This run uses the ASAP7 PDK with modified .lib files. The gates' delay, capacitance and power values were changed, so the results differ from those of the original ASAP7. The other PDK files (.lef, .gds, wire RC) are unchanged.

--- config.mk ---
export PLATFORM = asap7
export DESIGN_NAME = vga_timing_gen
export DESIGN_NICKNAME = d
export VERILOG_FILES = /design/src/rtl/vga_timing_gen.sv
export SDC_FILE = /design/constraint.sdc
export NUM_CORES = 1
export LEC_CHECK = 0
export BUFFER_PORTS_ARGS = -buffer_cell BUFx3_ASAP7_75t_R
export CAP_MARGIN = 10
export CORE_MARGIN = 1
export CORE_UTILIZATION = 36
export CORNER = TC
export DETAILED_ROUTE_END_ITERATION = 8
export GPL_ROUTABILITY_DRIVEN = 0
export GPL_TIMING_DRIVEN = 1
export SYNTH_ARGS = -nofsm -noshare
export SYNTH_HDL_FRONTEND = slang
export SYNTH_SLANG_ARGS = --single-unit
export TC_NLDM_LIB_FILES = /design/modified/asap7sc7p5t_AO_RVT_TT_nldm_211120.lib /design/modified/asap7sc7p5t_INVBUF_RVT_TT_nldm_220122.lib /design/modified/asap7sc7p5t_OA_RVT_TT_nldm_211120.lib /design/modified/asap7sc7p5t_SIMPLE_RVT_TT_nldm_211120.lib /design/modified/asap7sc7p5t_SEQ_RVT_TT_nldm_220123.lib
--- constraint.sdc ---
# times in ps, capacitances in fF
create_clock -name clk -period 383 [get_ports clk]
set_input_delay 57.45 -clock clk [delete_from_list [all_inputs] [get_ports clk]]
set_output_delay 57.45 -clock clk [all_outputs]
set_load 2 [all_outputs]
--- src/rtl/vga_timing_gen.sv ---
// vga_timing_gen: raster counters, registered syncs/blank and the RGB output stage.
// Define VGA_TEST_PATTERN_EN to replace pix_data with eight vertical colour bars.
module vga_timing_gen #(
  parameter int HDISP  = 800,
  parameter int HFP    = 40,
  parameter int HPULSE = 48,
  parameter int HBP    = 40,
  parameter int VDISP  = 480,
  parameter int VFP    = 13,
  parameter int VPULSE = 3,
  parameter int VBP    = 29
) (
  input  logic        clk,
  input  logic        rst,
  output logic        pix_rd,
  input  logic [23:0] pix_data,
  output logic        VGA_HS,
  output logic        VGA_VS,
  output logic        VGA_BLANK,
  output logic [7:0]  VGA_R,
  output logic [7:0]  VGA_G,
  output logic [7:0]  VGA_B,
  output logic [10:0] pixel_x,
  output logic [9:0]  pixel_y,
  output logic        frame_start
);

  localparam int HTOT = HDISP + HFP + HPULSE + HBP;
  localparam int VTOT = VDISP + VFP + VPULSE + VBP;

  localparam logic [10:0] H_LAST = 11'(HTOT - 1);
  localparam logic [10:0] H_ACT  = 11'(HDISP);
  localparam logic [10:0] H_PS   = 11'(HDISP + HFP);
  localparam logic [10:0] H_PE   = 11'(HDISP + HFP + HPULSE);
  localparam logic [9:0]  V_LAST = 10'(VTOT - 1);
  localparam logic [9:0]  V_ACT  = 10'(VDISP);
  localparam logic [9:0]  V_PS   = 10'(VDISP + VFP);
  localparam logic [9:0]  V_PE   = 10'(VDISP + VFP + VPULSE);

  logic [10:0] r_hcnt;
  logic [9:0]  r_vcnt;
  logic        r_hs;
  logic        r_vs;
  logic        r_blank;
  logic        w_hwrap;
  logic        w_vwrap;
  logic        w_act;
  logic        w_hs_n;
  logic        w_vs_n;
  logic [23:0] w_rgb;

  assign w_hwrap = (r_hcnt == H_LAST);
  assign w_vwrap = (r_vcnt == V_LAST);
  assign w_act   = (r_hcnt < H_ACT) && (r_vcnt < V_ACT);
  assign w_hs_n  = !((r_hcnt >= H_PS) && (r_hcnt < H_PE));
  assign w_vs_n  = !((r_vcnt >= V_PS) && (r_vcnt < V_PE));

  always_ff @(posedge clk or posedge rst) begin
    if (rst) begin
      r_hcnt <= '0;
      r_vcnt <= '0;
    end else if (w_hwrap) begin
      r_hcnt <= '0;
      r_vcnt <= w_vwrap ? '0 : r_vcnt + 10'd1;
    end else begin
      r_hcnt <= r_hcnt + 11'd1;
    end
  end

  // One-cycle stage so syncs/blank line up with pix_data returning
  always_ff @(posedge clk or posedge rst) begin
    if (rst) begin
      r_hs    <= 1'b1;
      r_vs    <= 1'b1;
      r_blank <= 1'b0;
    end else begin
      r_hs    <= w_hs_n;
      r_vs    <= w_vs_n;
      r_blank <= w_act;
    end
  end

`ifdef VGA_TEST_PATTERN_EN
  localparam logic [10:0] BARW = 11'(HDISP / 8);

  logic [10:0] r_hcnt_d;
  logic [10:0] w_bar;
  logic [2:0]  w_idx;
  logic        w_unused_pix;

  always_ff @(posedge clk or posedge rst) begin
    if (rst) r_hcnt_d <= '0;
    else     r_hcnt_d <= r_hcnt;
  end

  // Bars: white, yellow, cyan, green, magenta, red, blue, black
  assign w_bar        = r_hcnt_d / BARW;
  assign w_idx        = (w_bar > 11'd7) ? 3'd7 : w_bar[2:0];
  assign w_rgb        = {{8{~w_idx[1]}}, {8{~w_idx[2]}}, {8{~w_idx[0]}}};
  assign w_unused_pix = ^pix_data;
`else
  assign w_rgb = pix_data;
`endif

  assign pix_rd      = w_act;
  assign pixel_x     = r_hcnt;
  assign pixel_y     = r_vcnt;
  assign frame_start = (r_hcnt == 11'd0) && (r_vcnt == 10'd0);
  assign VGA_HS      = r_hs;
  assign VGA_VS      = r_vs;
  assign VGA_BLANK   = r_blank;
  assign {VGA_R, VGA_G, VGA_B} = r_blank ? w_rgb : 24'd0;

endmodule

--- asap7_excerpts/config.mk ---
# From asap7/config.mk (excerpt)
# The design's config.mk overrides what is set with ?=.
export DONT_USE_CELLS          = *x1p*_ASAP7* *xp*_ASAP7*
export DONT_USE_CELLS          += SDF* ICG*
export PLACE_DENSITY ?= 0.60
export MIN_ROUTING_LAYER       ?= M2
export MIN_CLK_ROUTING_LAYER   ?= M4
export MAX_ROUTING_LAYER       ?= M7
--- asap7_excerpts/tech.lef ---
# From asap7/lef/asap7_tech_1x_201209.lef (excerpt)
LAYER M2
  TYPE ROUTING ;
  DIRECTION HORIZONTAL ;
  WIDTH 0.018 ;
  PITCH 0.045 0.036 ;
END M2
LAYER M3
  TYPE ROUTING ;
  DIRECTION VERTICAL ;
  PITCH 0.036 ;
  WIDTH 0.018 ;
END M3
LAYER M4
  TYPE ROUTING ;
  DIRECTION HORIZONTAL ;
  PITCH 0.048 ;
  WIDTH 0.024 ;
END M4
LAYER M5
  TYPE ROUTING ;
  DIRECTION VERTICAL ;
  PITCH 0.048 ;
  WIDTH 0.024 ;
END M5
LAYER M6
  TYPE ROUTING ;
  DIRECTION HORIZONTAL ;
  PITCH 0.064 ;
  WIDTH 0.032 ;
END M6
LAYER M7
  TYPE ROUTING ;
  DIRECTION VERTICAL ;
  PITCH 0.064 ;
  WIDTH 0.032 ;
  TYPE ROUTING ;
  DIRECTION VERTICAL ;
END M7
# From asap7/lef/asap7sc7p5t_28_R_1x_220121a.lef (excerpt)
SITE asap7sc7p5t
  CLASS CORE ;
  SIZE 0.054 BY 0.270 ;
END asap7sc7p5t
--- asap7_excerpts/setRC.tcl ---
# From asap7/setRC.tcl (excerpt)
# Resistance in kohm and capacitance in fF, per um of wire. Final timing uses extracted values instead.
set_layer_rc -layer M2 -resistance 4.62311E-02 -capacitance 1.84542E-01
set_layer_rc -layer M3 -resistance 3.63251E-02 -capacitance 1.53955E-01
set_layer_rc -layer M4 -resistance 2.03083E-02 -capacitance 1.89434E-01
set_layer_rc -layer M5 -resistance 1.93005E-02 -capacitance 1.71593E-01
set_layer_rc -layer M6 -resistance 1.18619E-02 -capacitance 1.76146E-01
set_layer_rc -layer M7 -resistance 1.25311E-02 -capacitance 1.47030E-01
set_wire_rc -signal -resistance 3.23151E-02 -capacitance 1.73323E-01
set_wire_rc -clock -resistance 5.13971E-02 -capacitance 1.44549E-01
--- asap7_excerpts/modified/cells.lib ---
/* Modified .lib (not the original ASAP7 values) */
/* An excerpt, not the whole library; the values are the modified ones that the flow read. Cells:
   for some kinds of gate, the type with the most instances after synthesis (run 1). Some cells of
   the worst setup path after layout (run 1) are included. Delay tables are given for some arcs of
   that path, cut to the rows and columns near its slews and loads. Further tables are examples,
   with their first few index points only. All files have the units and conditions of the first.
   Other cells, attributes and tables are omitted. */
/* /design/modified/asap7sc7p5t_AO_RVT_TT_nldm_211120.lib (modified) */
library (asap7sc7p5t_AO_RVT_TT_nldm_211120) {
  delay_model : table_lookup;
  capacitive_load_unit (1,ff);
  leakage_power_unit : "1pW";
  time_unit : "1ps";
  voltage_unit : "1V";
  nom_voltage : 0.7;
  lu_table_template (delay_template_7x7_x1) {
    variable_1 : input_net_transition;
    variable_2 : total_output_net_capacitance;
  }
  cell (AO21x1_ASAP7_75t_R) {
    area : 0.08748;
    leakage_power () {
      value : 197.773;
    }
    pin (Y) {
      direction : output;
      function : "(A1 * A2) + (B)";
      timing () {
        related_pin : "A1";
        timing_sense : positive_unate;
        timing_type : combinational;
        cell_rise (delay_template_7x7_x1) {
          index_1 ("5, 10, 20");
          index_2 ("0.72, 1.44");
          values ( \
            "18.0065, 21.5407", \
            "19.203, 22.7355", \
            "21.4007, 24.937" \
          );
        }
      }
    }
    pin (A1) {
      direction : input;
      capacitance : 0.478181;
      rise_capacitance : 0.478181;
      fall_capacitance : 0.470832;
    }
    pin (A2) {
      direction : input;
      capacitance : 0.490217;
      rise_capacitance : 0.490217;
      fall_capacitance : 0.489865;
    }
    pin (B) {
      direction : input;
      capacitance : 0.490834;
      rise_capacitance : 0.485479;
      fall_capacitance : 0.490834;
    }
  }
}
/* /design/modified/asap7sc7p5t_INVBUF_RVT_TT_nldm_220122.lib (modified) */
library (asap7sc7p5t_INVBUF_RVT_TT_nldm_211120) {
  lu_table_template (delay_template_7x7_x1) {
    variable_1 : input_net_transition;
    variable_2 : total_output_net_capacitance;
  }
  power_lut_template (power_template_7x7_x1) {
    variable_1 : input_transition_time;
    variable_2 : total_output_net_capacitance;
  }
  cell (BUFx3_ASAP7_75t_R) {
    area : 0.08748;
    pin (Y) {
      direction : output;
      function : "A";
      timing () {
        related_pin : "A";
        timing_sense : positive_unate;
        timing_type : combinational;
        cell_rise (delay_template_7x7_x1) {
          index_1 ("5, 10");
          index_2 ("1.44, 2.88");
          values ( \
            "13.9557, 16.1461", \
            "15.5683, 17.7478" \
          );
        }
      }
    }
    pin (A) {
      direction : input;
      capacitance : 0.535152;
      rise_capacitance : 0.535152;
      fall_capacitance : 0.535131;
    }
  }
  cell (BUFx6f_ASAP7_75t_R) {
    area : 0.1458;
    leakage_power () {
      value : 773.524;
    }
    pin (Y) {
      direction : output;
      function : "A";
    }
    pin (A) {
      direction : input;
      capacitance : 1.02244;
      rise_capacitance : 1.02144;
      fall_capacitance : 1.02244;
    }
  }
  cell (INVx1_ASAP7_75t_R) {
    area : 0.04374;
    leakage_power () {
      value : 105.899;
    }
    pin (Y) {
      direction : output;
      function : "!A";
      timing () {
        related_pin : "A";
        timing_sense : negative_unate;
        timing_type : combinational;
        cell_rise (delay_template_7x7_x1) {
          index_1 ("5, 10");
          index_2 ("0.72, 1.44, 2.88");
          values ( \
            "8.01229, 11.4158, 18.0676", \
            "10.0913, 13.4744, 20.083" \
          );
        }
      }
      internal_power () {
        related_pin : "A";
        rise_power (power_template_7x7_x1) {
          index_1 ("5, 10");
          index_2 ("0.72, 1.44");
          values ( \
            "0.0692983, 0.0711115", \
            "0.0662551, 0.0679657" \
          );
        }
      }
    }
    pin (A) {
      direction : input;
      capacitance : 0.545537;
      rise_capacitance : 0.545537;
      fall_capacitance : 0.545289;
    }
  }
}
/* /design/modified/asap7sc7p5t_OA_RVT_TT_nldm_211120.lib (modified) */
library (asap7sc7p5t_OA_RVT_TT_nldm_211120) {
  lu_table_template (delay_template_7x7_x1) {
    variable_1 : input_net_transition;
    variable_2 : total_output_net_capacitance;
  }
  cell (OAI21x1_ASAP7_75t_R) {
    area : 0.11664;
    leakage_power () {
      value : 215.731;
    }
    pin (Y) {
      direction : output;
      function : "(!A1 * !A2) + (!B)";
      timing () {
        related_pin : "A1";
        timing_sense : negative_unate;
        timing_type : combinational;
        cell_rise (delay_template_7x7_x1) {
          index_1 ("5, 10, 20");
          index_2 ("0.72, 1.44");
          values ( \
            "6.71554, 8.56791", \
            "7.70159, 9.57255", \
            "9.74688, 11.7149" \
          );
        }
      }
    }
    pin (A1) {
      direction : input;
      capacitance : 0.923292;
      rise_capacitance : 0.923292;
      fall_capacitance : 0.910552;
    }
    pin (A2) {
      direction : input;
      capacitance : 0.790573;
      rise_capacitance : 0.790573;
      fall_capacitance : 0.79051;
    }
    pin (B) {
      direction : input;
      capacitance : 1.03807;
      rise_capacitance : 1.0363;
      fall_capacitance : 1.03807;
    }
  }
}
/* /design/modified/asap7sc7p5t_SIMPLE_RVT_TT_nldm_211120.lib (modified) */
library (asap7sc7p5t_SIMPLE_RVT_TT_nldm_211120) {
  lu_table_template (delay_template_7x7_x1) {
    variable_1 : input_net_transition;
    variable_2 : total_output_net_capacitance;
  }
  power_lut_template (power_template_7x7_x1) {
    variable_1 : input_transition_time;
    variable_2 : total_output_net_capacitance;
  }
  cell (AND2x2_ASAP7_75t_R) {
    area : 0.08748;
    leakage_power () {
      value : 349.001;
    }
    pin (Y) {
      direction : output;
      function : "(A * B)";
      internal_power () {
        related_pin : "B";
        rise_power (power_template_7x7_x1) {
          index_1 ("5, 10, 20");
          index_2 ("1.44, 2.88");
          values ( \
            "0.0998053, 0.104324", \
            "0.0978775, 0.102346", \
            "0.0944051, 0.0969986" \
          );
        }
      }
    }
    pin (A) {
      direction : input;
      capacitance : 0.531659;
      rise_capacitance : 0.531659;
      fall_capacitance : 0.517113;
    }
    pin (B) {
      direction : input;
      capacitance : 0.578954;
      rise_capacitance : 0.578627;
      fall_capacitance : 0.578954;
    }
  }
  cell (AND3x1_ASAP7_75t_R) {
    area : 0.08748;
    pin (Y) {
      direction : output;
      function : "(A * B * C)";
      timing () {
        related_pin : "C";
        timing_sense : positive_unate;
        timing_type : combinational;
        cell_rise (delay_template_7x7_x1) {
          index_1 ("10, 20");
          index_2 ("0.72, 1.44");
          values ( \
            "20.3989, 23.5424", \
            "21.8701, 25.0054" \
          );
        }
      }
    }
    pin (A) {
      direction : input;
      capacitance : 0.648731;
      rise_capacitance : 0.648012;
      fall_capacitance : 0.648731;
    }
    pin (B) {
      direction : input;
      capacitance : 0.608317;
      rise_capacitance : 0.608317;
      fall_capacitance : 0.595211;
    }
    pin (C) {
      direction : input;
      capacitance : 0.607519;
      rise_capacitance : 0.607519;
      fall_capacitance : 0.593205;
    }
  }
  cell (AND4x1_ASAP7_75t_R) {
    area : 0.10206;
    pin (Y) {
      direction : output;
      function : "(A * B * C * D)";
      timing () {
        related_pin : "C";
        timing_sense : positive_unate;
        timing_type : combinational;
        cell_rise (delay_template_7x7_x1) {
          index_1 ("10, 20, 40, 80, 160");
          index_2 ("0.72, 1.44, 2.88");
          values ( \
            "25.3252, 28.8104, 34.6747", \
            "26.8572, 30.3404, 36.1989", \
            "29.6646, 33.1804, 39.0689", \
            "33.9506, 37.5623, 43.6042", \
            "40.5224, 44.3103, 50.5281" \
          );
        }
      }
    }
    pin (A) {
      direction : input;
      capacitance : 0.654082;
      rise_capacitance : 0.652809;
      fall_capacitance : 0.654082;
    }
    pin (B) {
      direction : input;
      capacitance : 0.607773;
      rise_capacitance : 0.607773;
      fall_capacitance : 0.595286;
    }
    pin (C) {
      direction : input;
      capacitance : 0.604234;
      rise_capacitance : 0.604234;
      fall_capacitance : 0.589699;
    }
    pin (D) {
      direction : input;
      capacitance : 0.624557;
      rise_capacitance : 0.624557;
      fall_capacitance : 0.610282;
    }
  }
  cell (AND5x1_ASAP7_75t_R) {
    area : 0.11664;
    pin (Y) {
      direction : output;
      function : "(A * B * C * D * E)";
      timing () {
        related_pin : "E";
        timing_sense : positive_unate;
        timing_type : combinational;
        cell_rise (delay_template_7x7_x1) {
          index_1 ("10, 20, 40");
          index_2 ("5.76, 11.52");
          values ( \
            "51.7582, 71.5341", \
            "53.0951, 72.8644", \
            "55.2393, 75.0242" \
          );
        }
      }
    }
    pin (A) {
      direction : input;
      capacitance : 0.566999;
      rise_capacitance : 0.564897;
      fall_capacitance : 0.566999;
    }
    pin (B) {
      direction : input;
      capacitance : 0.514428;
      rise_capacitance : 0.514428;
      fall_capacitance : 0.502678;
    }
    pin (C) {
      direction : input;
      capacitance : 0.513407;
      rise_capacitance : 0.513407;
      fall_capacitance : 0.500375;
    }
    pin (D) {
      direction : input;
      capacitance : 0.51499;
      rise_capacitance : 0.51499;
      fall_capacitance : 0.500794;
    }
    pin (E) {
      direction : input;
      capacitance : 0.555526;
      rise_capacitance : 0.555526;
      fall_capacitance : 0.540227;
    }
  }
  cell (NAND3x1_ASAP7_75t_R) {
    area : 0.16038;
    leakage_power () {
      value : 145.063;
    }
    pin (Y) {
      direction : output;
      function : "(!A) + (!B) + (!C)";
      timing () {
        related_pin : "A";
        timing_sense : negative_unate;
        timing_type : combinational;
        cell_rise (delay_template_7x7_x1) {
          index_1 ("5, 10");
          index_2 ("0.72, 1.44");
          values ( \
            "6.60937, 8.78016", \
            "7.72364, 9.90685" \
          );
        }
      }
    }
    pin (A) {
      direction : input;
      capacitance : 0.983121;
      rise_capacitance : 0.982292;
      fall_capacitance : 0.983121;
    }
    pin (B) {
      direction : input;
      capacitance : 0.957851;
      rise_capacitance : 0.957851;
      fall_capacitance : 0.917449;
    }
    pin (C) {
      direction : input;
      capacitance : 0.91808;
      rise_capacitance : 0.91808;
      fall_capacitance : 0.873863;
    }
  }
  cell (NOR3x1_ASAP7_75t_R) {
    area : 0.16038;
    leakage_power () {
      value : 147.087;
    }
    pin (Y) {
      direction : output;
      function : "(!A * !B * !C)";
      timing () {
        related_pin : "A";
        timing_sense : negative_unate;
        timing_type : combinational;
        cell_rise (delay_template_7x7_x1) {
          index_1 ("5, 10");
          index_2 ("0.72, 1.44");
          values ( \
            "5.86454, 7.7767", \
            "6.72646, 8.69165" \
          );
        }
      }
    }
    pin (A) {
      direction : input;
      capacitance : 1.03951;
      rise_capacitance : 1.03951;
      fall_capacitance : 1.03708;
    }
    pin (B) {
      direction : input;
      capacitance : 1.00979;
      rise_capacitance : 0.969306;
      fall_capacitance : 1.00979;
    }
    pin (C) {
      direction : input;
      capacitance : 0.975808;
      rise_capacitance : 0.931055;
      fall_capacitance : 0.975808;
    }
  }
  cell (OR3x1_ASAP7_75t_R) {
    area : 0.08748;
    leakage_power () {
      value : 125.459;
    }
    pin (Y) {
      direction : output;
      function : "(A) + (B) + (C)";
      timing () {
        related_pin : "A";
        timing_sense : positive_unate;
        timing_type : combinational;
        cell_rise (delay_template_7x7_x1) {
          index_1 ("5, 10, 20");
          index_2 ("0.72, 1.44, 2.88");
          values ( \
            "8.64806, 10.6372, 14.4175", \
            "9.73726, 11.7227, 15.5089", \
            "11.606, 13.5962, 17.3866" \
          );
        }
      }
    }
    pin (A) {
      direction : input;
      capacitance : 0.467292;
      rise_capacitance : 0.467292;
      fall_capacitance : 0.465635;
    }
    pin (B) {
      direction : input;
      capacitance : 0.436919;
      rise_capacitance : 0.427977;
      fall_capacitance : 0.436919;
    }
    pin (C) {
      direction : input;
      capacitance : 0.437145;
      rise_capacitance : 0.427369;
      fall_capacitance : 0.437145;
    }
  }
  cell (TIEHIx1_ASAP7_75t_R) {
    area : 0.04374;
    leakage_power () {
      value : 1.42047;
    }
    pin (H) {
      direction : output;
      function : "1";
    }
  }
  cell (XNOR2x2_ASAP7_75t_R) {
    area : 0.16038;
    leakage_power () {
      value : 501.458;
    }
    pin (Y) {
      direction : output;
      function : "(A * B) + (!A * !B)";
      timing () {
        related_pin : "A";
        timing_sense : positive_unate;
        timing_type : combinational;
        when : "B";
        cell_rise (delay_template_7x7_x1) {
          index_1 ("5, 10");
          index_2 ("1.44, 2.88, 5.76");
          values ( \
            "18.3222, 21.4143, 26.7245", \
            "19.2882, 22.3799, 27.6912" \
          );
        }
      }
    }
    pin (A) {
      direction : input;
      capacitance : 1.04074;
      rise_capacitance : 1.03618;
      fall_capacitance : 1.04074;
    }
    pin (B) {
      direction : input;
      capacitance : 1.00617;
      rise_capacitance : 1.00617;
      fall_capacitance : 0.894274;
    }
  }
}
/* /design/modified/asap7sc7p5t_SEQ_RVT_TT_nldm_220123.lib (modified) */
library (asap7sc7p5t_SEQ_RVT_TT_nldm_220123) {
  lu_table_template (delay_template_7x7) {
    variable_1 : input_net_transition;
    variable_2 : total_output_net_capacitance;
  }
  power_lut_template (passive_power_template_7x1) {
    variable_1 : input_transition_time;
  }
  cell (DFFASRHQNx1_ASAP7_75t_R) {
    area : 0.37908;
    leakage_power () {
      value : 464.574;
    }
    pin (QN) {
      direction : output;
      function : "IQN";
      timing () {
        related_pin : "CLK";
        timing_sense : non_unate;
        timing_type : rising_edge;
        cell_rise (delay_template_7x7) {
          index_1 ("20, 40");
          index_2 ("2.88, 5.76, 11.52");
          values ( \
            "76.4024, 91.7747, 118.261", \
            "82.4781, 97.8549, 124.315" \
          );
        }
      }
    }
    pin (CLK) {
      direction : input;
      capacitance : 0.495302;
      rise_capacitance : 0.495302;
      fall_capacitance : 0.493373;
      internal_power () {
        when : "(!D * !RESETN * !SETN * !QN)";
        rise_power (passive_power_template_7x1) {
          index_1 ("5, 10");
          values ( \
            "0.146858, 0.145259" \
          );
        }
      }
    }
    pin (D) {
      direction : input;
      capacitance : 0.600997;
      rise_capacitance : 0.600997;
      fall_capacitance : 0.597868;
    }
    pin (RESETN) {
      direction : input;
      capacitance : 0.791575;
      rise_capacitance : 0.791575;
      fall_capacitance : 0.788937;
    }
    pin (SETN) {
      direction : input;
      capacitance : 1.15501;
      rise_capacitance : 1.15265;
      fall_capacitance : 1.15501;
    }
    ff (IQN,IQNN) {
      clear : "!SETN";
      clocked_on : "CLK";
      next_state : "!D";
      preset : "!RESETN";
    }
  }
}
(results with the modified .lib)
# == Word level (Yosys, flattened, before mapping) ==
# Cells that the tools add are included.
# word_totals
register_bits,24
input_bits,26
out_inout_bits,50
wordCells,26
# classes
addsub,2
n_lt_le_gt_ge,6
n_eq_ne,2
muxes,3
reduce_logical,8
# op_table
op,n
two-way mux 24 bit,1
"less-than comparator 11 x 10 -> 1 bit, second input constant",2
"less-than comparator 10 x 9 -> 1 bit, second input constant",2
"adder 11 x 1 -> 11 bit, second input constant",1
"equality test 11 x 10 -> 1 bit, second input constant",1
"greater-or-equal comparator 11 x 10 -> 1 bit, second input constant",1
zero test 11 bit,1
two-way mux 11 bit,1
"adder 10 x 1 -> 10 bit, second input constant",1
"equality test 10 bit, second input constant",1
"greater-or-equal comparator 10 x 9 -> 1 bit, second input constant",1
zero test 10 bit,1
two-way mux 10 bit,1
logical AND 1 bit,4
zero test 1 bit,2

# == Longest topological paths before layout ==
# Gate-level depths: netlist (run 1).
# depth
word_depth,3
mapped_depth,7
depth_no_buf,4

# == Worst setup path before layout (run 1) ==
# Ideal clock, no wire load.
# synth_path
kind,reg-to-output
startpoint,"reg r_vcnt[2], in the netlist pixel_y[2]"
endpoint,out frame_start
arrival_time_ps,189.6
required_time_ps,325.6
setup_slack_ps,136.0
path_stages_with_launch,5
path_buffers,0
path_cell_list,DFFASRHQNx1 -> AND4x1 -> AND5x1 -> AND4x1 -> AND3x1
# synth_via
elab_chain_cells,2
# synth_lines
item,line,rtl
"start, declared",41,logic [9:0] r_vcnt;
"start signal, assigned",64,r_vcnt <= w_vwrap ? '0 : r_vcnt + 10'd1;
zero test 10 bit,108,assign frame_start = (r_hcnt == 11'd0) && (r_vcnt == 10'd0);
logical AND 1 bit,108,
"end, declared",25,output logic frame_start
# No other way between the ends.

# == Final worst setup path (run 1) ==
# layout_path
startpoint,"reg r_hcnt[8], in the netlist pixel_x[8]"
endpoint,out frame_start
# layout_via
elab_chain_cells,2
# layout_lines
item,line,rtl
"start, declared",40,logic [10:0] r_hcnt;
"start signal, assigned",66,r_hcnt <= r_hcnt + 11'd1;
zero test 11 bit,108,
logical AND 1 bit,108,
# No other way between the ends.

# == Cells and area after synthesis (run 1), for the excerpt's cell types ==
# synth_cells_by_type
cell,n,area_um2
AND2x2,28,2.449
DFFASRHQNx1,24,9.098
INVx1,23,1.006
AND3x1,10,0.875
OR3x1,10,0.875
XNOR2x2,6,0.962
OAI21x1,6,0.700
BUFx6f,5,0.729
AND4x1,4,0.408
AO21x1,3,0.262
NAND3x1,2,0.321
NOR3x1,2,0.321
BUFx3,2,0.175
AND5x1,1,0.117
TIEHIx1,1,0.044
other types (14),32,3.339
total,159,21.680

# == Slew, load and delay along the final worst setup path (run 1) ==
# Loads are pin plus wire capacitance. Wire resistance can move a delay away from a plain table lookup.
# layout_path_start
kind,reg-to-output
launch_clk_at_ps,43.9
# layout_arcs
cell,arc,edge_in_out,wire_delay_in_ps,input_transition_ps,load_fF,arc_delay_ps
DFFASRHQNx1,CLK to QN,rise to rise,0.0,37.9,5.43,95.3
AND4x1,C to Y,rise to rise,0.4,67.8,0.70,32.5
AND5x1,E to Y,rise to rise,0.1,12.7,0.69,34.7
AND4x1,C to Y,rise to rise,0.1,14.2,1.04,27.5
AND3x1,C to Y,rise to rise,0.1,15.4,0.55,20.5
BUFx3,A to Y,rise to rise,0.0,9.5,2.27,16.6
# layout_capture
arrival_time_ps,271.9
required_time_ps,325.6
setup_slack_ps,53.6

(results with the modified .lib)
==> impl_results.md, run 1 <==
* Status: finished clean
* Slowest stage delay, CP at roughly 95 ps
* Synth Instances at approximately 160
* Routed wire length per instance at 1.61 um
* Max rail drop VDD at 941 uV
* P&R area growth vs syn at 39.0%
* Die H at about 10 um
* Filler cells at about 350
* # DRC at 0
* RSZ-0062 raised after global routing: no
* Final count of negative-setup-slack endpoints at 0
* Tcrit/Tclk final at 0.860
* Largest fanout on the critical path at 7
* Nature of the critical path startpoint: register
* CTS tree: done
* All-Layer GR Usage at 0.0627
* Via count at 1737
* DP Wirelength at 406 um
* # clock sinks at 24
* Max H-tree Level at 1
* IO Port Bufs at 75
* Remaining global-route overflow at 0
* Worst Path Required at 326 ps
* Family with the most delay on the worst path: simple AND/OR/NAND/NOR gates
* Setup CP Type: reg2out
* Hold Vio Cnt, Final at 0
* Antenna Cells at 0
* Worst r2r path cells at 4
* Worst slew margin at 0.481
* Postcts setup bufs at 0
* CTS max path bufs at 2
* Fin cells at just over 300
* Core footprint at between 50 and 60 um2
* Worst-path clk slew at 38 ps
* CP Cell Sequence: AND4x1, AND5x1, AND4x1, AND3x1, BUFx3
* Final Critical Period at roughly 330 ps
* Leak pwr at 51.3 nW
* # rows at 28
* Clock skew at 4.34 ps
* Yosys reg bits at 24
* Antenna Nets Post-Route at 0
* RR Startpoint: pixel_x[0]$_DFF_PP0_
* Vias in the first global route at 1527
* Number of buffers and inverters on the critical path at 1
* First-pass GRT wire length at 781 um
* Hold WC Path Type: in2async
* CTS Hold Buffers Added at 0
* Count of cell types in the netlist at 29
* Area after DPL at around 30 um2
* Yosys top cell area share at 0.420
* Fmax at 3040 MHz
* Reg2Reg Setup Slack at about 150 ps
* Placed instance count at between 300 and 400
* Power per cell area at 2450 nW/um2
* Crit path DAT at roughly 270 ps
* Layout Nets at ~280
* I/O Pins at between 70 and 80
* Total Power at 0.0738 mW
* Post-synthesis sequential area ratio at 0.420
* Crit. End Element: primary output
* Die area at 95.3 um2
* Die X at between 9 and 10 um
* Initial detailed-routing violation count at 56
* Synthesized area at approximately 22 um2
* Total wire length at a little under 500 um
* Syn Area/Cell at approximately 0.14 um2
* Worst R2R End: pixel_y[8]$_DFFE_PP0P_
* Total negative slack at 0 ps
* CTS resizes at 0
* Max-slew violation count at 0
* Yosys top cell by area: DFFASRHQNx1
* Initial Util at 0.371
* Syn. warnings at 1
* Initial DRT Pass Iterations at 2
* Num CTS Buffers at 3
* # Max-Cap Violations at 0
* Largest cells by area after synthesis: DFFASRHQNx1, AND2x2, INVx1, XNOR2x2, AND3x1
* Largest net degree at the start of global routing at 26
* Worst path slowest cell: DFFASRHQNx1
* Layout cell share with drive strength beyond 1 at 0.506
* Worst-Margin Slew at 166 ps
* Most used cell, CP: AND4x1
* Clock Latency Late Sink at around 45 ps
* CTS root buf: BUFx2
* Via-to-Cell Ratio at 5.66
* Fin Hold WS at roughly 39 ps
* Fin area at around 30 um2
[stage by stage]
| step | utilization | worst slack, ps |
|---|---|---|
| after floorplan | - | 136 |
| after global placement | 0.510 | 112 |
| after detailed placement | 0.510 | 111 |
| after CTS | 0.516 | 53.2 |
| after global routing | 0.516 | 45.8 |
| final | 0.516 | 53.6 |
[worst max path at each step]
| stage | from | endpoint | slack (ps) | cells after the start |
|---|---|---|---|---|
| global placement | pixel_x[8]$_DFF_PP0_ | frame_start | 112 | 5 |
| floorplan | pixel_y[2]$_DFFE_PP0P_ | frame_start | 136 | 4 |
| global route | pixel_x[8]$_DFF_PP0_ | frame_start | 46 | 5 |
| CTS | pixel_x[8]$_DFF_PP0_ | frame_start | 53 | 5 |
| finish | pixel_x[8]$_DFF_PP0_ | frame_start | 54 | 5 |
| detailed placement | pixel_x[8]$_DFF_PP0_ | frame_start | 111 | 5 |
[cells in the final DEF, fill, tap and decap left out, drive strengths merged, types with 2 or more instances in the layout]
master / Yosys / final
AO21: 3 / 3
OR5: 5 / 5
BUF: 11 / 80
INV: 26 / 26
NOR3: 2 / 2
AND3: 10 / 10
OR3: 10 / 10
OAI21: 6 / 6
OR2: 3 / 3
AOI21: 2 / 2
NAND3: 2 / 2
TIEHI: 1 / 24
DFFASRHQN: 24 / 24
AND4: 4 / 4
OA211: 2 / 2
OR4: 6 / 6
AND2: 28 / 28
XNOR2: 8 / 8
NAND2: 2 / 2
[registers in the layout (all words and copies together) (netlist names)]
name,count
VGA_VS,1
pixel_y,10
VGA_BLANK,1
VGA_HS,1
pixel_x,11
[synth_stat cells (all sizes together)]
library cell and number:
OR4 6, AND4 4, OA21 1, TIEHI 1
OAI21 6, OR5 5, OR2 3, NAND3 2
XOR2 1, AOI21 2, AND2 28, DFFASRHQN 24
AO21 3, AND3 10, AND5 1, BUF 11
INV 26, OR3 10, XNOR2 8, NOR3 2
OA211 2, NAND2 2, AO32 1
[power by group]
part           leakage (nW)  internal (mW)  switching [mW]  total [mW]
clock network         0.774        0.00914          0.0232      0.0324
logic                  44.4        0.00772         0.00870      0.0165
registers              6.10         0.0250               0      0.0250
total                  51.3         0.0419          0.0319      0.0738
[cell type report]
class / count / area, um2 / area share
sequential: 24 / 9.10 / 0.302
inverter: 26 / 1.18 / 0.0392
tie: 24 / 1.05 / 0.0348
tap: 56 / 1.63 / 0.0542
clock buffer: 4 / 0.365 / 0.0121
timing repair buffer: 76 / 6.65 / 0.221
multi-input combinational: 97 / 10.2 / 0.337
[worst register-to-register path, stage delays in order (launching register included)]
cell and delay (ps):
DFFASRHQNx1 92, OR5x1 45, OR5x2 40, OR3x1 25, XNOR2x1 11
[layer usage]
layer,part of all wire,track usage,wire length (um),up-vias
M4,0.11,0.0202,53,20
M6,0,0,0,0
M7,0,0,0,-
M3,0.42,0.113,208,112
M2,0.44,0.154,218,930
M1,-,-,-,675
M5,0.028,0.0202,14,0
[cell families after synthesis]
kind of cell           after synthesis  synth area share
XOR/XNOR                             9            0.0679
AND/OR/NAND/NOR                     73             0.325
AO/OA/AOI/OAI                       15            0.0760
flip-flops                          24             0.420
other                                1           0.00202
buffers and inverters               37             0.110
No activity file was read; power rests on OpenSTA's default activity.
==> inputs of run 2 (changes only) <==
RECOVER_POWER = 25   (was default)
(results with the modified .lib)
==> run 2 against run 1 <==
Net effect: first-iteration DRC count is the same; via count is the same; critical path depth is the same; largest cell class unchanged; highest routed layer unchanged.
==> impl_results.md, run 2 (synthesis results as in run 1) <==
* Routed wire length per instance at 1.61 um (unchanged)
* CTS tree: done
* Via-to-Cell Ratio at 5.66 (unchanged)
* Area after DPL at 29.8 um2 (unchanged)
* RSZ-0062 raised after global routing: no
* I/O Pins at 76 (unchanged)
* Max reg flops at 11 (unchanged)
* Num CTS Buffers at 3 (unchanged)
* Antenna Nets Post-Route at 0 (unchanged)
* CTS max path bufs at 2 (unchanged)
* Max H-tree Level at 1 (unchanged)
* Total negative slack at 0 ps (unchanged)
* M2 WL at 217 um (-0.46%)
* Initial Util at 0.371 (unchanged)
* Die area at 95.3 um2 (unchanged)
* CP Cell Sequence: AND4x1, AND5x1, AND4x1, AND3x1, BUFx3
* First-pass GRT wire length at 781 um (unchanged)
* Worst slew margin at 0.481 (unchanged)
* Largest net degree at the start of global routing at 26 (unchanged)
* Power per cell area at 2450 nW/um2 (about the same)
* Worst-path clk slew at 38 ps (about the same)
* # clock sinks at 24 (unchanged)
* Core footprint at 58.4 um2 (unchanged)
* Fin area at 30.1 um2 (about the same)
* Worst Path Required at 326 ps (about the same)
* Fin util at 0.516 (about the same)
* DP Wirelength at 406 um (unchanged)
* Most common cell after layout, fill and taps aside: BUFx3
* Postcts setup bufs at 0 (unchanged)
* Hold Vio Cnt, Final at 0 (unchanged)
* # rows at 28 (unchanged)
* Slowest stage delay, CP at 95 ps (about the same)
* CTS Hold Buffers Added at 0 (unchanged)
* RR Startpoint: pixel_x[0]$_DFF_PP0_
* Worst-Margin Slew at 166 ps (-0.0000305 ps)
* CTS root buf: BUFx2
* Crit. End Element: primary output
* Antenna Cells at 0 (unchanged)
* P&R area growth vs syn at 38.9% (about the same)
* Final setup margin at 53.6 ps (unchanged)
* Initial detailed-routing violation count at 56 (unchanged)
* Via count at 1737 (unchanged)
* Max-slew violation count at 0 (unchanged)
* IO Port Bufs at 75 (unchanged)
* Worst r2r path cells at 4 (unchanged)
* WL M3 at 208 um (unchanged)
* Worst R2R End: pixel_y[8]$_DFFE_PP0P_
* Layout Nets at 278 (unchanged)
* CTS resizes at 0 (unchanged)
* CP Depth at 5 (unchanged)
* Setup CP Type: reg2out
* Most used cell, CP: AND4x1
* Crit path DAT at 272 ps (about the same)
* All-Layer GR Usage at 0.0627 (unchanged)
* Family with the most delay on the worst path: simple AND/OR/NAND/NOR gates
* Die X at 9.76 um (unchanged)
* Filler cells at 353 (unchanged)
* Vias in the first global route at 1527 (unchanged)
* Most frequent cells in the layout: BUFx3, AND2x2, DFFASRHQNx1, TIEHIx1, INVx1
* Tcrit/Tclk final at 0.860 (unchanged)
* Nature of the critical path startpoint: register
* Largest fanout on the critical path at 7 (unchanged)
* Status: finished clean
* Total wire length at 494 um (unchanged)
* Clock skew at 4.34 ps (unchanged)
* Leak pwr at 51.2 nW (-0.25%)
* WL M4 at 53 um (unchanged)
* Remaining global-route overflow at 0 (unchanged)
* Final Critical Period at 329 ps (unchanged)
* Pre-CTS setup slack at 111 ps (unchanged)
* Initial DRT Pass Iterations at 2 (unchanged)
* Fin Hold WS at 39.8 ps (+1.07 ps)
* Final count of negative-setup-slack endpoints at 0 (unchanged)
* # Max-Cap Violations at 0 (unchanged)
* Number of buffers and inverters on the critical path at 1 (unchanged)
* Die H at 9.76 um (unchanged)
* Worst path slowest cell: DFFASRHQNx1
* Clock Latency Late Sink at 45 ps (about the same)
* # DRC at 0 (unchanged)
* Max rail drop VDD at 941 uV (about the same)
* Reg2Reg Setup Slack at 154 ps (about the same)
* Layout cell share with drive strength beyond 1 at 0.506 (unchanged)
* Fmax at 3040 MHz (unchanged)
* Hold WC Path Type: in2async
## run 2: how the worst max path moves through the flow
stage	from	endpoint	slack [ps]
global placement	pixel_x[8]$_DFF_PP0_	frame_start	112
global route	pixel_x[8]$_DFF_PP0_	frame_start	46
floorplan	pixel_y[2]$_DFFE_PP0P_	frame_start	136
CTS	pixel_x[8]$_DFF_PP0_	frame_start	53
finish	pixel_x[8]$_DFF_PP0_	frame_start	54
detailed placement	pixel_x[8]$_DFF_PP0_	frame_start	111
## run 2: routing by layer
metal / vias up / GRT usage / part of all wire
M1: 675 / - / -
M2: 930 / 0.154 / 0.44
M3: 112 / 0.113 / 0.42
M4: 20 / 0.0202 / 0.11
M5: 0 / 0.0202 / 0.028
M6: 0 / 0 / 0
M7: - / 0 / 0
## run 2: stage by stage
step	instances	power, mW
finish	307	0.0737
global route	307	0.0768
CTS	307	0.0748
detailed placement	303	0.0426
global placement	303	0.0426
floorplan	182	0.0340
## run 2: power by group
part           internal [mW]  switching (mW)
Clock                0.00914          0.0232
Combinational        0.00764         0.00869
Sequential            0.0250               0
Total                 0.0418          0.0319
## run 2: area by class of cell
type	instances	area, um2	share of cell area
clock buffers	4	0.365	0.0121
inverters	26	1.18	0.0392
multi-input cells	97	10.2	0.338
flip-flops and latches	24	9.10	0.302
well taps	56	1.63	0.0542
tie cells	24	1.05	0.0349
repair buffers	76	6.62	0.220
==> inputs of run 3 (changes only) <==
BUFFER_PORTS_ARGS = -buffer_cell BUFx2_ASAP7_75t_R   (was -buffer_cell BUFx3_ASAP7_75t_R)
TNS_END_PERCENT = 5   (was default)
(results with the modified .lib)
==> run 3 against run 2 <==
Net effect: sequential share of layout area up 1.1 points; count of clock-buffer cells in the layout unchanged; maximum frequency down 0.89%; setup slack worse by 3.0 ps; critical endpoint unchanged; highest routed layer unchanged; largest cell class unchanged.
==> impl_results.md, run 3 (synthesis results as in run 1) <==
* Status: finished clean
* Sw Share at 0.445 (+0.0121)
* Max rail drop VDD at 1360 uV (+44%)
* First-pass GRT wire length at 763 um (-2.3%)
* # rows at 28 (unchanged)
* Power per cell area at 2490 nW/um2 (+1.5%)
* Remaining global-route overflow at 0 (unchanged)
* WL M4 at 55 um (+3.8%)
* RSZ-0062 raised after global routing: no
* Sw power at 0.0321 mW (+0.59%)
* Clock Latency Late Sink at 44 ps (about the same)
* Worst-Margin Slew at 165 ps (-0.642 ps)
* Clock skew at 3.75 ps (-0.597 ps)
* Fmax at 3010 MHz (-0.89%)
* Leak pwr at 44.8 nW (-13%)
* Total negative slack at 0 ps (unchanged)
* # clock sinks at 24 (unchanged)
* CTS Hold Buffers Added at 0 (unchanged)
* Max reg flops at 11 (unchanged)
* Most frequent cells in the layout: BUFx2, AND2x2, DFFASRHQNx1, TIEHIx1, INVx1
* Initial DRT Pass Iterations at 2 (unchanged)
* Most common cell after layout, fill and taps aside: BUFx2
* CTS max path bufs at 2 (unchanged)
* Die area at 95.3 um2 (unchanged)
* Total wire length at 472 um (-4.5%)
* Clock Power Share at 0.452 (+0.013)
* Hold Vio Cnt, Final at 0 (unchanged)
* CTS resizes at 0 (unchanged)
* Final Critical Period at 332 ps (+2.95 ps)
* # Max-Cap Violations at 0 (unchanged)
* Worst Path Required at 326 ps (about the same)
* Footprint of the multi-input gates at 10.2 um2 (unchanged)
* Worst-path clk slew at 40 ps (+2 ps)
* Vias in the first global route at 1535 (+0.52%)
* Crit path DAT at 275 ps (+3 ps)
* Largest fanout on the critical path at 7 (unchanged)
* Initial Util at 0.371 (unchanged)
* Layout cell share with drive strength beyond 1 at 0.506 (unchanged)
* Die H at 9.76 um (unchanged)
* Largest net degree at the start of global routing at 26 (unchanged)
* Filler cells at 327 (-7.4%)
* Final count of negative-setup-slack endpoints at 0 (unchanged)
* Max-slew violation count at 0 (unchanged)
* # DRC at 0 (unchanged)
* Antenna Cells at 0 (unchanged)
* Worst r2r path cells at 4 (unchanged)
* All-Layer GR Usage at 0.0610 (-0.00172)
* Sequential power share at 0.347 (+0.008)
* CTS root buf: BUFx2
* Core footprint at 58.4 um2 (unchanged)
* Hold WC Path Type: in2async
* Num CTS Buffers at 3 (unchanged)
* Via-to-Cell Ratio at 5.39 (-4.7%)
* Postcts setup bufs at 0 (unchanged)
* DP Wirelength at 393 um (-3.1%)
* Initial detailed-routing violation count at 61 (+8.9%)
* WL M3 at 195 um (-6.3%)
* Nature of the critical path startpoint: register
* Setup CP Type: reg2out
* Layout Nets at 278 (unchanged)
* Worst slew margin at 0.483 (+0.00201)
* M2 WL at 207 um (-4.6%)
* Antenna Nets Post-Route at 0 (unchanged)
* Die X at 9.76 um (unchanged)
* IO Port Bufs at 75 (unchanged)
* P&R area growth vs syn at 33.9%
* Max H-tree Level at 1 (unchanged)
* Logic gate share of total power at 0.201 (-0.021)
* Via count at 1656 (-4.7%)
* Tcrit/Tclk final at 0.868 (+0.00770)
* Routed wire length per instance at 1.54 um (-4.5%)
* Crit. End Element: primary output
* I/O Pins at 76 (unchanged)
* Pint at 0.0400 mW (-4.2%)
* CTS tree: done
* Sequential cell area at 9.10 um2 (unchanged)
* Fin Hold WS at 37.3 ps (-2.47 ps)
* Fin util at 0.497 (-0.0185)
run 3: changes by cell type in the layout (fill, tap and decap cells not counted):
cell | previous run | this run
BUFx3 | 74 | 0
BUFx2 | 5 | 79
run 3: worst paths after layout:
check / start / endpoint / slack [ps]
max: pixel_x[8]$_DFF_PP0_ / frame_start / 51
min: rst / pixel_x[6]$_DFF_PP0_ / 37
max reg2reg: pixel_x[0]$_DFF_PP0_ / pixel_y[8]$_DFFE_PP0P_ / 153
min reg2reg: pixel_x[0]$_DFF_PP0_ / pixel_x[0]$_DFF_PP0_ / 67
max in group asynchronous: rst / pixel_y[4]$_DFFE_PP0P_ / 254
min in group clk: pixel_x[0]$_DFF_PP0_ / pixel_x[0]$_DFF_PP0_ / 67
run 3: area by class of cell:
| type | instances | area share |
|---|---|---|
| Timing Repair Buffer | 76 | 0.191 |
| Tie cell | 24 | 0.0362 |
| Sequential cell | 24 | 0.313 |
| Inverter | 26 | 0.0407 |
| Multi-Input combinational cell | 97 | 0.350 |
| Tap cell | 56 | 0.0563 |
| Clock buffer | 4 | 0.0126 |
run 3: stage by stage:
| stage | worst slack (ps) | area (um2) | instances | total power, mW |
|---|---|---|---|---|
| after floorplan | 136 | 22.7 | 182 | 0.0340 |
| after global placement | 111 | 28.7 | 303 | 0.0406 |
| after detailed placement | 109 | 28.7 | 303 | 0.0407 |
| after CTS | 49.0 | 29.0 | 307 | 0.0731 |
| after global routing | 41.0 | 29.0 | 307 | 0.0756 |
| final | 50.7 | 29.0 | 307 | 0.0722 |
run 3: routing by layer:
layer	global-route usage	part of all wire
M2	0.148	0.44
M7	0	0
M3	0.108	0.41
M4	0.0249	0.12
M6	0	0
M5	0.0185	0.030
run 3: critical path, cell delays in order, from the launching register on:
cell and delay (ps):
DFFASRHQNx1 96, AND4x1 32, AND5x1 35, AND4x1 27, AND3x1 20, BUFx2 19
run 3: power by group through the flow:
| stage | registers, mW | clock network (mW) | logic (mW) |
|---|---|---|---|
| final | 0.0250 | 0.0326 | 0.0145 |
| after global routing | 0.0250 | 0.0350 | 0.0155 |
| after CTS | 0.0250 | 0.0334 | 0.0147 |
| after detailed placement | 0.0260 | 0 | 0.0147 |
| after global placement | 0.0260 | 0 | 0.0146 |
| after floorplan | 0.0260 | 0 | 0.00803 |
